**src/rtl/lcd_refresh_controller.sv**
```systemverilog
// HD44780 16x2 LCD sequencer: power-up wait, init commands, then endless refresh of 32 cells.
// Defining LCD_FRAME_CLEAR_EN adds a 0x01 clear command at the start of every frame.
//   state       | meaning
//   PWRUP       | wait PWRUP_CYCLES after reset
//   INIT        | load first init command
//   LINE_ADDR   | load 0x80/0xC0 line address (or per-frame clear)
//   FETCH       | sample and translate char_in for char_index
//   XFER_SETUP  | data/rs valid, enable low
//   XFER_EN     | enable high for EN_CYCLES
//   XFER_WAIT   | enable low for CMD_WAIT (CLR_WAIT after 0x01)
module lcd_refresh_controller #(
  parameter int PWRUP_CYCLES = 750000,
  parameter int EN_CYCLES    = 16,
  parameter int CMD_WAIT     = 2500,
  parameter int CLR_WAIT     = 100000
) (
  input  logic       clk,
  input  logic       rst_n,
  output logic [4:0] char_index,
  input  logic [7:0] char_in,
  output logic [7:0] lcd_data,
  output logic       lcd_rs,
  output logic       lcd_rw,
  output logic       lcd_en,
  output logic       lcd_on,
  output logic       init_done,
  output logic       frame_done
);

  localparam int MAX_A   = (PWRUP_CYCLES > CLR_WAIT) ? PWRUP_CYCLES : CLR_WAIT;
  localparam int MAX_B   = (EN_CYCLES > CMD_WAIT) ? EN_CYCLES : CMD_WAIT;
  localparam int MAX_CYC = (MAX_A > MAX_B) ? MAX_A : MAX_B;
  localparam int CNT_W   = $clog2(MAX_CYC + 1);

  typedef enum logic [2:0] {
    S_PWRUP, S_INIT, S_LINE_ADDR, S_FETCH, S_XFER_SETUP, S_XFER_EN, S_XFER_WAIT
  } state_t;

  typedef enum logic [1:0] {K_INIT, K_ADDR, K_DATA, K_CLR} kind_t;

  state_t           r_state;
  logic [CNT_W-1:0] r_cnt;
  logic [1:0]       r_step;
  kind_t            r_kind;
  logic [4:0]       r_idx;
  logic [7:0]       r_data;
  logic             r_rs;
  logic             r_en;
  logic             r_on;
  logic             r_init_done;
  logic             r_frame_done;

  state_t           w_state_nxt;
  kind_t            w_kind_nxt;
  logic [1:0]       w_step_nxt;
  logic [4:0]       w_idx_nxt;
  logic [7:0]       w_data_nxt;
  logic             w_rs_nxt;
  logic             w_init_done_set;
  logic             w_frame_pulse;
  logic [CNT_W-1:0] w_limit;
  logic             w_cnt_done;
  logic             w_long_wait;

  function automatic logic [7:0] f_init_cmd(input logic [1:0] step);
    case (step)
      2'd0:    return 8'h38;
      2'd1:    return 8'h0C;
      2'd2:    return 8'h01;
      default: return 8'h06;
    endcase
  endfunction

  function automatic logic [7:0] f_hex(input logic [7:0] v);
    if (v < 8'h0A)      return v + 8'h30;
    else if (v < 8'h10) return v + 8'h37;
    else                return v;
  endfunction

  assign w_long_wait = !r_rs && (r_data == 8'h01);

  always_comb begin
    w_limit = '0;
    case (r_state)
      S_PWRUP:     w_limit = CNT_W'(PWRUP_CYCLES - 1);
      S_XFER_EN:   w_limit = CNT_W'(EN_CYCLES - 1);
      S_XFER_WAIT: w_limit = w_long_wait ? CNT_W'(CLR_WAIT - 1) : CNT_W'(CMD_WAIT - 1);
      default:     w_limit = '0;
    endcase
  end

  assign w_cnt_done = (r_cnt == w_limit);

  // State register plus the transfer datapath that rides along with it
  always_ff @(posedge clk or negedge rst_n) begin
    if (!rst_n) begin
      r_state      <= S_PWRUP;
      r_cnt        <= '0;
      r_step       <= 2'd0;
      r_kind       <= K_INIT;
      r_idx        <= 5'd0;
      r_data       <= 8'h00;
      r_rs         <= 1'b0;
      r_en         <= 1'b0;
      r_on         <= 1'b0;
      r_init_done  <= 1'b0;
      r_frame_done <= 1'b0;
    end else begin
      r_state      <= w_state_nxt;
      r_cnt        <= (w_state_nxt != r_state) ? '0 : r_cnt + CNT_W'(1);
      r_step       <= w_step_nxt;
      r_kind       <= w_kind_nxt;
      r_idx        <= w_idx_nxt;
      r_data       <= w_data_nxt;
      r_rs         <= w_rs_nxt;
      r_en         <= (w_state_nxt == S_XFER_EN);
      r_on         <= 1'b1;
      r_init_done  <= r_init_done | w_init_done_set;
      r_frame_done <= w_frame_pulse;
    end
  end

  always_comb begin
    w_state_nxt     = r_state;
    w_kind_nxt      = r_kind;
    w_step_nxt      = r_step;
    w_idx_nxt       = r_idx;
    w_data_nxt      = r_data;
    w_rs_nxt        = r_rs;
    w_init_done_set = 1'b0;
    w_frame_pulse   = 1'b0;
    case (r_state)
      S_PWRUP: if (w_cnt_done) w_state_nxt = S_INIT;
      S_INIT: begin
        w_data_nxt  = f_init_cmd(r_step);
        w_rs_nxt    = 1'b0;
        w_kind_nxt  = K_INIT;
        w_state_nxt = S_XFER_SETUP;
      end
      S_LINE_ADDR: begin
        w_rs_nxt    = 1'b0;
        w_state_nxt = S_XFER_SETUP;
`ifdef LCD_FRAME_CLEAR_EN
        if (r_idx == 5'd0 && r_kind != K_CLR) begin
          w_data_nxt = 8'h01;
          w_kind_nxt = K_CLR;
        end else begin
          w_data_nxt = r_idx[4] ? 8'hC0 : 8'h80;
          w_kind_nxt = K_ADDR;
        end
`else
        w_data_nxt = r_idx[4] ? 8'hC0 : 8'h80;
        w_kind_nxt = K_ADDR;
`endif
      end
      S_FETCH: begin
        w_data_nxt  = f_hex(char_in);
        w_rs_nxt    = 1'b1;
        w_kind_nxt  = K_DATA;
        w_state_nxt = S_XFER_SETUP;
      end
      S_XFER_SETUP: w_state_nxt = S_XFER_EN;
      S_XFER_EN:    if (w_cnt_done) w_state_nxt = S_XFER_WAIT;
      S_XFER_WAIT: begin
        if (w_cnt_done) begin
          case (r_kind)
            K_INIT: begin
              if (r_step == 2'd3) begin
                w_init_done_set = 1'b1;
                w_state_nxt     = S_LINE_ADDR;
              end else begin
                // Chain init commands back-to-back so the gap is only the wait
                w_step_nxt  = r_step + 2'd1;
                w_data_nxt  = f_init_cmd(r_step + 2'd1);
                w_rs_nxt    = 1'b0;
                w_state_nxt = S_XFER_SETUP;
              end
            end
            K_ADDR: w_state_nxt = S_FETCH;
            K_CLR:  w_state_nxt = S_LINE_ADDR;
            default: begin
              w_idx_nxt = r_idx + 5'd1;
              if (r_idx == 5'h1F) begin
                w_frame_pulse = 1'b1;
                w_state_nxt   = S_LINE_ADDR;
              end else if (r_idx == 5'h0F) begin
                w_state_nxt = S_LINE_ADDR;
              end else begin
                w_state_nxt = S_FETCH;
              end
            end
          endcase
        end
      end
      default: w_state_nxt = S_PWRUP;
    endcase
  end

  always_comb begin
    char_index = r_idx;
    lcd_data   = r_data;
    lcd_rs     = r_rs;
    lcd_rw     = 1'b0;
    lcd_en     = r_en;
    lcd_on     = r_on;
    init_done  = r_init_done;
    frame_done = r_frame_done;
  end

endmodule

```
**config.mk**
```make
export PLATFORM = ihp-sg13g2
export DESIGN_NAME = lcd_refresh_controller
export DESIGN_NICKNAME = d
export VERILOG_FILES = /design/src/rtl/lcd_refresh_controller.sv
export SDC_FILE = /design/constraint.sdc
export NUM_CORES = 1
export LEC_CHECK = 0
export BUFFER_PORTS_ARGS = -buffer_cell sg13g2_buf_4
export CAP_MARGIN = 20
export CORE_ASPECT_RATIO = 0.8
export CORE_MARGIN = 22
export CORE_UTILIZATION = 59
export DETAILED_ROUTE_END_ITERATION = 8
export PLACE_DENSITY = 0.92
export SLEW_MARGIN = 20
export SYNTH_ARGS = -nofsm -noshare
export SYNTH_HDL_FRONTEND = slang
export SYNTH_SLANG_ARGS = --single-unit
```
**constraint.sdc**
```tcl
create_clock -name clk -period 1.85 [get_ports clk]
set_clock_uncertainty 0.1 [all_clocks]
set_input_delay 0.0925 -clock clk [delete_from_list [all_inputs] [get_ports clk]]
set_output_delay 0.0925 -clock clk [all_outputs]
set_load 0.03 [all_outputs]
```
==> results of run 1 <==
## path summary, 6_finish.rpt
kind                            cells after the start  slack, ps                   endpoint
worst max register to register                     10         70       r_state[0]$_DFF_PN0_
worst max-delay path                               10         70       r_state[0]$_DFF_PN0_
min in group asynchronous                           2        340         r_cnt[0]$_DFF_PN0_
worst min register to register                      1        190        init_done$_DFF_PN0_
worst min-delay path                                4         60    lcd_data[6]$_DFFE_PN0P_
max in group asynchronous                           5        740  char_index[2]$_DFFE_PN0P_
## cell usage after synthesis
library cell and count:
a21oi_1 10, or3_1 1, and4_1 4, nor3_2 2
tiehi 1, buf_2 7, a21o_1 5, nand3b_1 1
nand4_1 11, buf_4 1, mux2_1 9, xnor2_1 13
xor2_1 12, or4_1 3, and3_1 2, or2_1 6
nand2b_1 7, nor4_1 1, o21ai_1 27, and2_2 1
and2_1 12, and3_2 1, mux2_2 2, tielo 1
nor3_1 6, a22oi_1 8, nor2b_1 10, nand3_1 6
nand2_1 20, buf_1 5, inv_1 12, nor4_2 1
dfrbpq_1 45, nor2_1 37
## kinds of logic after synthesis
family / count (synthesis)
and+or+nand+nor: 132
AOI/OAI and AO/OA: 50
DFF: 45
xor gates and xnor gates: 25
buffers and inverters: 25
muxes: 11
other: 2
## registers in the layout, indices dropped and copies added, names as in the netlist
name,cells
r_cnt,20
char_index,5
lcd_on,1
lcd_en,1
frame_done,1
init_done,1
r_kind,2
lcd_rs,1
lcd_data,8
r_state,3
r_step,2
## layout make-up
cell class	count	area (sq um)
clock inverters	3	16.33
clock buffers	9	130.6
fillers	323	2101
tie cells	2	14.52
inverters	12	65.32
repair buffers	61	680.4
multi-input cells	218	2253
flip-flops and latches	45	2214
## repair_timing
action                     CTS  global route
setup buffers                1             3
setup endpoints to repair   11            30
hold buffers                 2             0
pin swaps                    1             6
gates resized for setup      0            10
hold endpoints to repair     6             0
## routing by layer
layer / global-route usage [%] / routed length (microns) / share of wire [%]
Metal2: 17.54 / 4573 / 52
Metal4: 0.02579 / 462 / 5.2
Metal3: 11.30 / 3797 / 43
Metal5: 0 / 15 / 0.17
## cell usage in the layout, fill, tap and decap left out, types with 2 or more instances in the layout
cell type       n
dfrbpq_1       40
buf_4          38
nor2_1         37
o21ai_1        27
buf_1          25
nand2_1        20
inv_1          15
xnor2_1        13
and2_1         12
xor2_1         12
nand4_1        11
a21oi_1        10
nor2b_1        10
mux2_1          9
a22oi_1         8
nand2b_1        7
nor3_1          6
or2_1           6
nand3_1         6
a21o_1          5
dfrbpq_2        5
buf_2           5
and4_1          4
or4_1           3
and3_1          2
mux2_2          2
nor3_2          2
dlygate4sd3_1   2
## power groups by stage
stage / registers, mW / clock network [mW] / logic [mW]
final: 1.30 / 0.396 / 0.0406
after global routing: 1.30 / 0.445 / 0.0441
after CTS: 1.30 / 0.403 / 0.0404
after detailed placement: 1.31 / 0 / 0.0378
after global placement: 1.31 / 0 / 0.0361
after floorplan: 1.32 / 0 / 0.00631
## stage by stage
stage               setup slack [ps]  TNS (ps)  util [%]
detailed placement            -41.86    -62.59     68.71
CTS                            13.01         0     71.31
floorplan                      161.7         0         -
global route                  -7.856    -29.17     71.89
global placement               78.22         0     68.71
finish                         74.45         0     71.89
## worst register-to-register path, stage by stage, from the launching register on
cell	delay [ps]
dfrbpq_2	200
nor4_2	160
nand4_1	140
buf_4	110
o21ai_1	120
mux2_2	160
and4_1	200
buf_2	150
buf_1	110
mux2_1	170
nand2_1	30
==> results.yml, run 1 <==
worst_setup_path:
  max_stage_delay_ps: 200
  critical_path_peak_fanout: 8
  cp_top_family: "simple AND/OR/NAND/NOR gates"
  startpoint: "lcd_data[7]$_DFFE_PN0P_"
  r2r-start: "lcd_data[7]$_DFFE_PN0P_"
  worst-path-buf-inv: 3
  cp.required_ps: 1870
  cp_slowest_cell: "dfrbpq_2"
  path_cells: "nor4_2, nand4_1, buf_4, o21ai_1, mux2_2, and4_1, buf_2, buf_1, mux2_1, nand2_1"
  startpoint_type: "register"
  worstPathArrival_ps: 1790
  crit_type: "register to register"
  cp-end-kind: "register"
floorplanning:
  die_h_microns: 123.4
  initial_core_util_pct: 62.23
  taps: 0
  num_rows: 20
  core_sq_um: 7475
  ios: 29
  die_x_microns: 143.3
  die-area_sq_um: 17680
timing:
  finalSetupViolations: 0
  hold_ws_ps: 64.03
  max_freq_mhz: 563.2
  slew_violations: 0
  worstMarginPinSlew_ps: 287.5
  fin_crit_sh_pct: 95.98
  hold_viol_final: 0
  layout_min_cycle_time_ps: 1776
  drv_fanout: 0
  maxSlewHeadroom_pct: 88.53
pwr:
  p_int_mw: 1.498
  finalPower_mw: 1.734
  comb_power_share_pct: 2.3
  power.share.sequential_pct: 74.8
  ir_drop_v: 0.003228
  pwr-share-clk_pct: 22.8
  p_sw_share_pct: 13.59
  power_density_nw_per_um2: 322.7
  leakagePower_nw: 168.6
  switchingPower_uw: 235.7
cells_and_area:
  drive_gt1_share_pct: 15.71
  final_area_sq_um: 5374
  finalNonFillerCells: 350
  syn_to_final_growth_pct: 15.52
  fin_nets: 359
  diodes: 0
clock_network:
  clock_latency_ps: 240
  h-tree-depth: 3
  clock-sinks: 45
  clock_path_buffers: 2
  cts-root-buf: "buf_4"
  cts_tree: "done"
  numCtsBuffers: 9
  clk_pin_slew_ps: 50
synthesis:
  synth_area_sq_um: 4652
  synth_cells: 290
  synth_comb_area_leader: "simple AND/OR/NAND/NOR gates"
  synth_top_area_share_pct: 47.39
  synth.ff_latch_count: 45
  yosys-top-cells-area: "dfrbpq_1, nor2_1, o21ai_1"
  synth_area_leader_cell: "dfrbpq_1"
  yosysSeqAreaShare_pct: 47.39
  synth_xor_xnor_area_share_pct: 7.801
  syn_avg_cell_area_sq_um: 16.04
  synthMuxAreaShare_pct: 4.368
  yosys.area_share.simple_pct: 25.82
  yosysWarnings: 1
  synth_compound_area_share_pct: 10.45
  yosysUniqueCellTypes: 34
  synth_nets: 300
min_path:
  hp-class: "input port to register"
  hp-start: "char_in[6]"
detailed_routing:
  drc_errors: 0
  drt_iter0_markers: 140
  viasPerCell: 6.391
  post_drt_wl_per_cell_microns: 25.28
  num_vias: 2237
  routed_wl_microns: 8849
  ant_nets: 0
  drtPass1Iterations: 4
placement:
  placed_area_sq_um: 5137
  place.gp.congestion: 0.4890
  dp_hpwl_microns: 6799
  portBuffers: 27
  place_inst: 332
global_route:
  antenna_found_initial: 0
  gr-total-overflow: 0
  grt_max_degree: 9
  grt_pass1_vias: 2284
  grt_use_total_pct: 7.059
  grt_pass1_wl_microns: 13980
run:
  cap_violations: 0
outcome:
  outcome: "finished, final reports clean"
Note: power is estimated with default switching activity, not from simulation.
==> run 2, diff against run 1 <==
--- a/config.mk
+++ b/config.mk
@@ -8,7 +8,7 @@
 export BUFFER_PORTS_ARGS = -buffer_cell sg13g2_buf_4
 export CAP_MARGIN = 20
 export CORE_ASPECT_RATIO = 0.8
-export CORE_MARGIN = 22
+export CORE_MARGIN = 24
 export CORE_UTILIZATION = 59
 export DETAILED_ROUTE_END_ITERATION = 8
 export PLACE_DENSITY = 0.92
==> results.yml, run 2 (synthesis results as in run 1) <==
clock_network:
  cts-root-buf: "buf_4"
  clock_path_buffers: 2
  cts_tree: "done"
  clock-sinks: 45
  clk_pin_slew_ps: 50
  numCtsBuffers: 9
  clock_latency_ps: 240
  h-tree-depth: 3
detailed_routing:
  num_vias: 2287
  ant_nets: 0
  drc_errors: 0
  drt_iter0_markers: 147
  routed_wl_microns: 8761
  viasPerCell: 6.370
  drtPass1Iterations: 4
  post_drt_wl_per_cell_microns: 24.40
global_route:
  grt_pass1_wl_microns: 13880
  grt_pass1_vias: 2287
  antenna_found_initial: 0
  gr-total-overflow: 0
  grt_max_degree: 9
  grt_use_total_pct: 6.557
pwr:
  pwr-share-clk_pct: 22.7
  leakagePower_nw: 161.6
  ir_drop_v: 0.002643
  p_sw_share_pct: 13.46
  p_int_mw: 1.498
  finalPower_mw: 1.731
  power_density_nw_per_um2: 318.3
  switchingPower_uw: 233.0
  comb_power_share_pct: 2.3
  power.share.sequential_pct: 74.9
timing:
  worstMarginPinSlew_ps: 255.7
  slew_violations: 0
  fin_tns_setup_ps: 0
  layout_min_cycle_time_ps: 1817
  maxSlewHeadroom_pct: 89.80
  finalSetupViolations: 0
  setup_ws_ps: 32.88
  fin_crit_sh_pct: 98.22
  hold_viol_final: 0
  hold_ws_ps: 77.77
  max_freq_mhz: 550.3
  drv_fanout: 0
cells_and_area:
  syn_to_final_growth_pct: 16.93
  final-seq-area_sq_um: 2212
  drive_gt1_share_pct: 15.32
  fin_nets: 368
  finalNonFillerCells: 359
  fin_util_pct: 72.77
  largest_register_ffs: 20
  multiInputGateArea_sq_um: 2255
  num-fill-cells: 331
  largest_register: "r_cnt"
  final_area_sq_um: 5440
  final_common_cell: "dfrbpq_1"
  diodes: 0
  most-common-layout-cells: "dfrbpq_1, buf_4, nor2_1"
floorplanning:
  core_sq_um: 7475
  ios: 29
  num_rows: 20
  die_x_microns: 147.3
  die-area_sq_um: 18770
  die_h_microns: 127.4
  taps: 0
  initial_core_util_pct: 62.23
worst_setup_path:
  crit_type: "register to register"
  cp-end-kind: "register"
  worstPathArrival_ps: 1830
  startpoint_type: "register"
  critical_path_peak_fanout: 8
  cp.required_ps: 1870
run:
  cap_violations: 0
placement:
  place_inst: 334
  portBuffers: 27
  placed_area_sq_um: 5153
  dp_hpwl_microns: 6729
  dpl_worst_slack_ps: -9.786
  place.gp.congestion: 0.5284
outcome:
  outcome: "finished, final reports clean"
min_path:
  hp-class: "input port to register"
-- run 2: cell types whose count changed in the layout (fill, tap and decap cells not counted) --
cell	before	now
and4_1	4	3
dfrbpq_1	40	41
dfrbpq_2	5	4
buf_1	25	34
and4_2	0	1
-- run 2: metal layers --
metal	global-route usage (%)	part of all wire [%]	up-vias	wire, microns
Metal1	-	-	1159	-
Metal2	16.60	51	1022	4486
Metal3	10.02	42	91	3702
Metal4	0.1750	4.5	15	394
Metal5	0.2660	2.0	-	177
-- run 2: what timing repair did --
item / in CTS / in global routing
endpoints found under the hold margin: 4 / 0
hold buffers: 2 / 0
endpoints found under the setup margin: 7 / 24
gates cloned: 0 / 0
gates resized for setup: 0 / 8
pin swaps: 1 / 6
setup buffers: 1 / 10
-- run 2: area by class of cell --
class	count	share of cell area, %
multi-input combinational	218	41.46
tie	2	0.2668
timing repair buffer	70	13.71
clock buffer	9	2.402
inverter	12	1.201
clock inverter	3	0.3002
sequential	45	40.66
-- run 2: worst paths after layout --
check	startpoint	endpoint	slack [ps]	depth (start not counted)
worst min-delay path	char_in[2]	lcd_data[2]$_DFFE_PN0P_	80	4
worst max register to register	lcd_data[2]$_DFFE_PN0P_	lcd_data[4]$_DFFE_PN0P_	30	9
min in group asynchronous	rst_n	r_state[1]$_DFF_PN0_	330	2
worst min register to register	char_index[2]$_DFFE_PN0P_	char_index[2]$_DFFE_PN0P_	190	1
worst max-delay path	lcd_data[2]$_DFFE_PN0P_	lcd_data[4]$_DFFE_PN0P_	30	9
max in group asynchronous	rst_n	r_cnt[3]$_DFF_PN0_	790	4
-- run 2: power groups by stage --
stage | Sequential [mW] | Combinational (mW) | Clock (mW)
5_1_grt | 1.30 | 0.0435 | 0.444
3_5_place_dp | 1.31 | 0.0376 | 0
3_3_place_gp | 1.31 | 0.0360 | 0
6_report | 1.30 | 0.0402 | 0.394
4_1_cts | 1.30 | 0.0402 | 0.401
2_1_floorplan | 1.32 | 0.00631 | 0
-- run 2: critical path, cell delays in order (launching register included) --
cell	delay [ps]
dfrbpq_2	190
nor4_2	160
nand4_1	140
buf_4	120
or4_1	210
o21ai_1	60
nand4_1	160
o21ai_1	190
buf_4	180
mux2_1	170
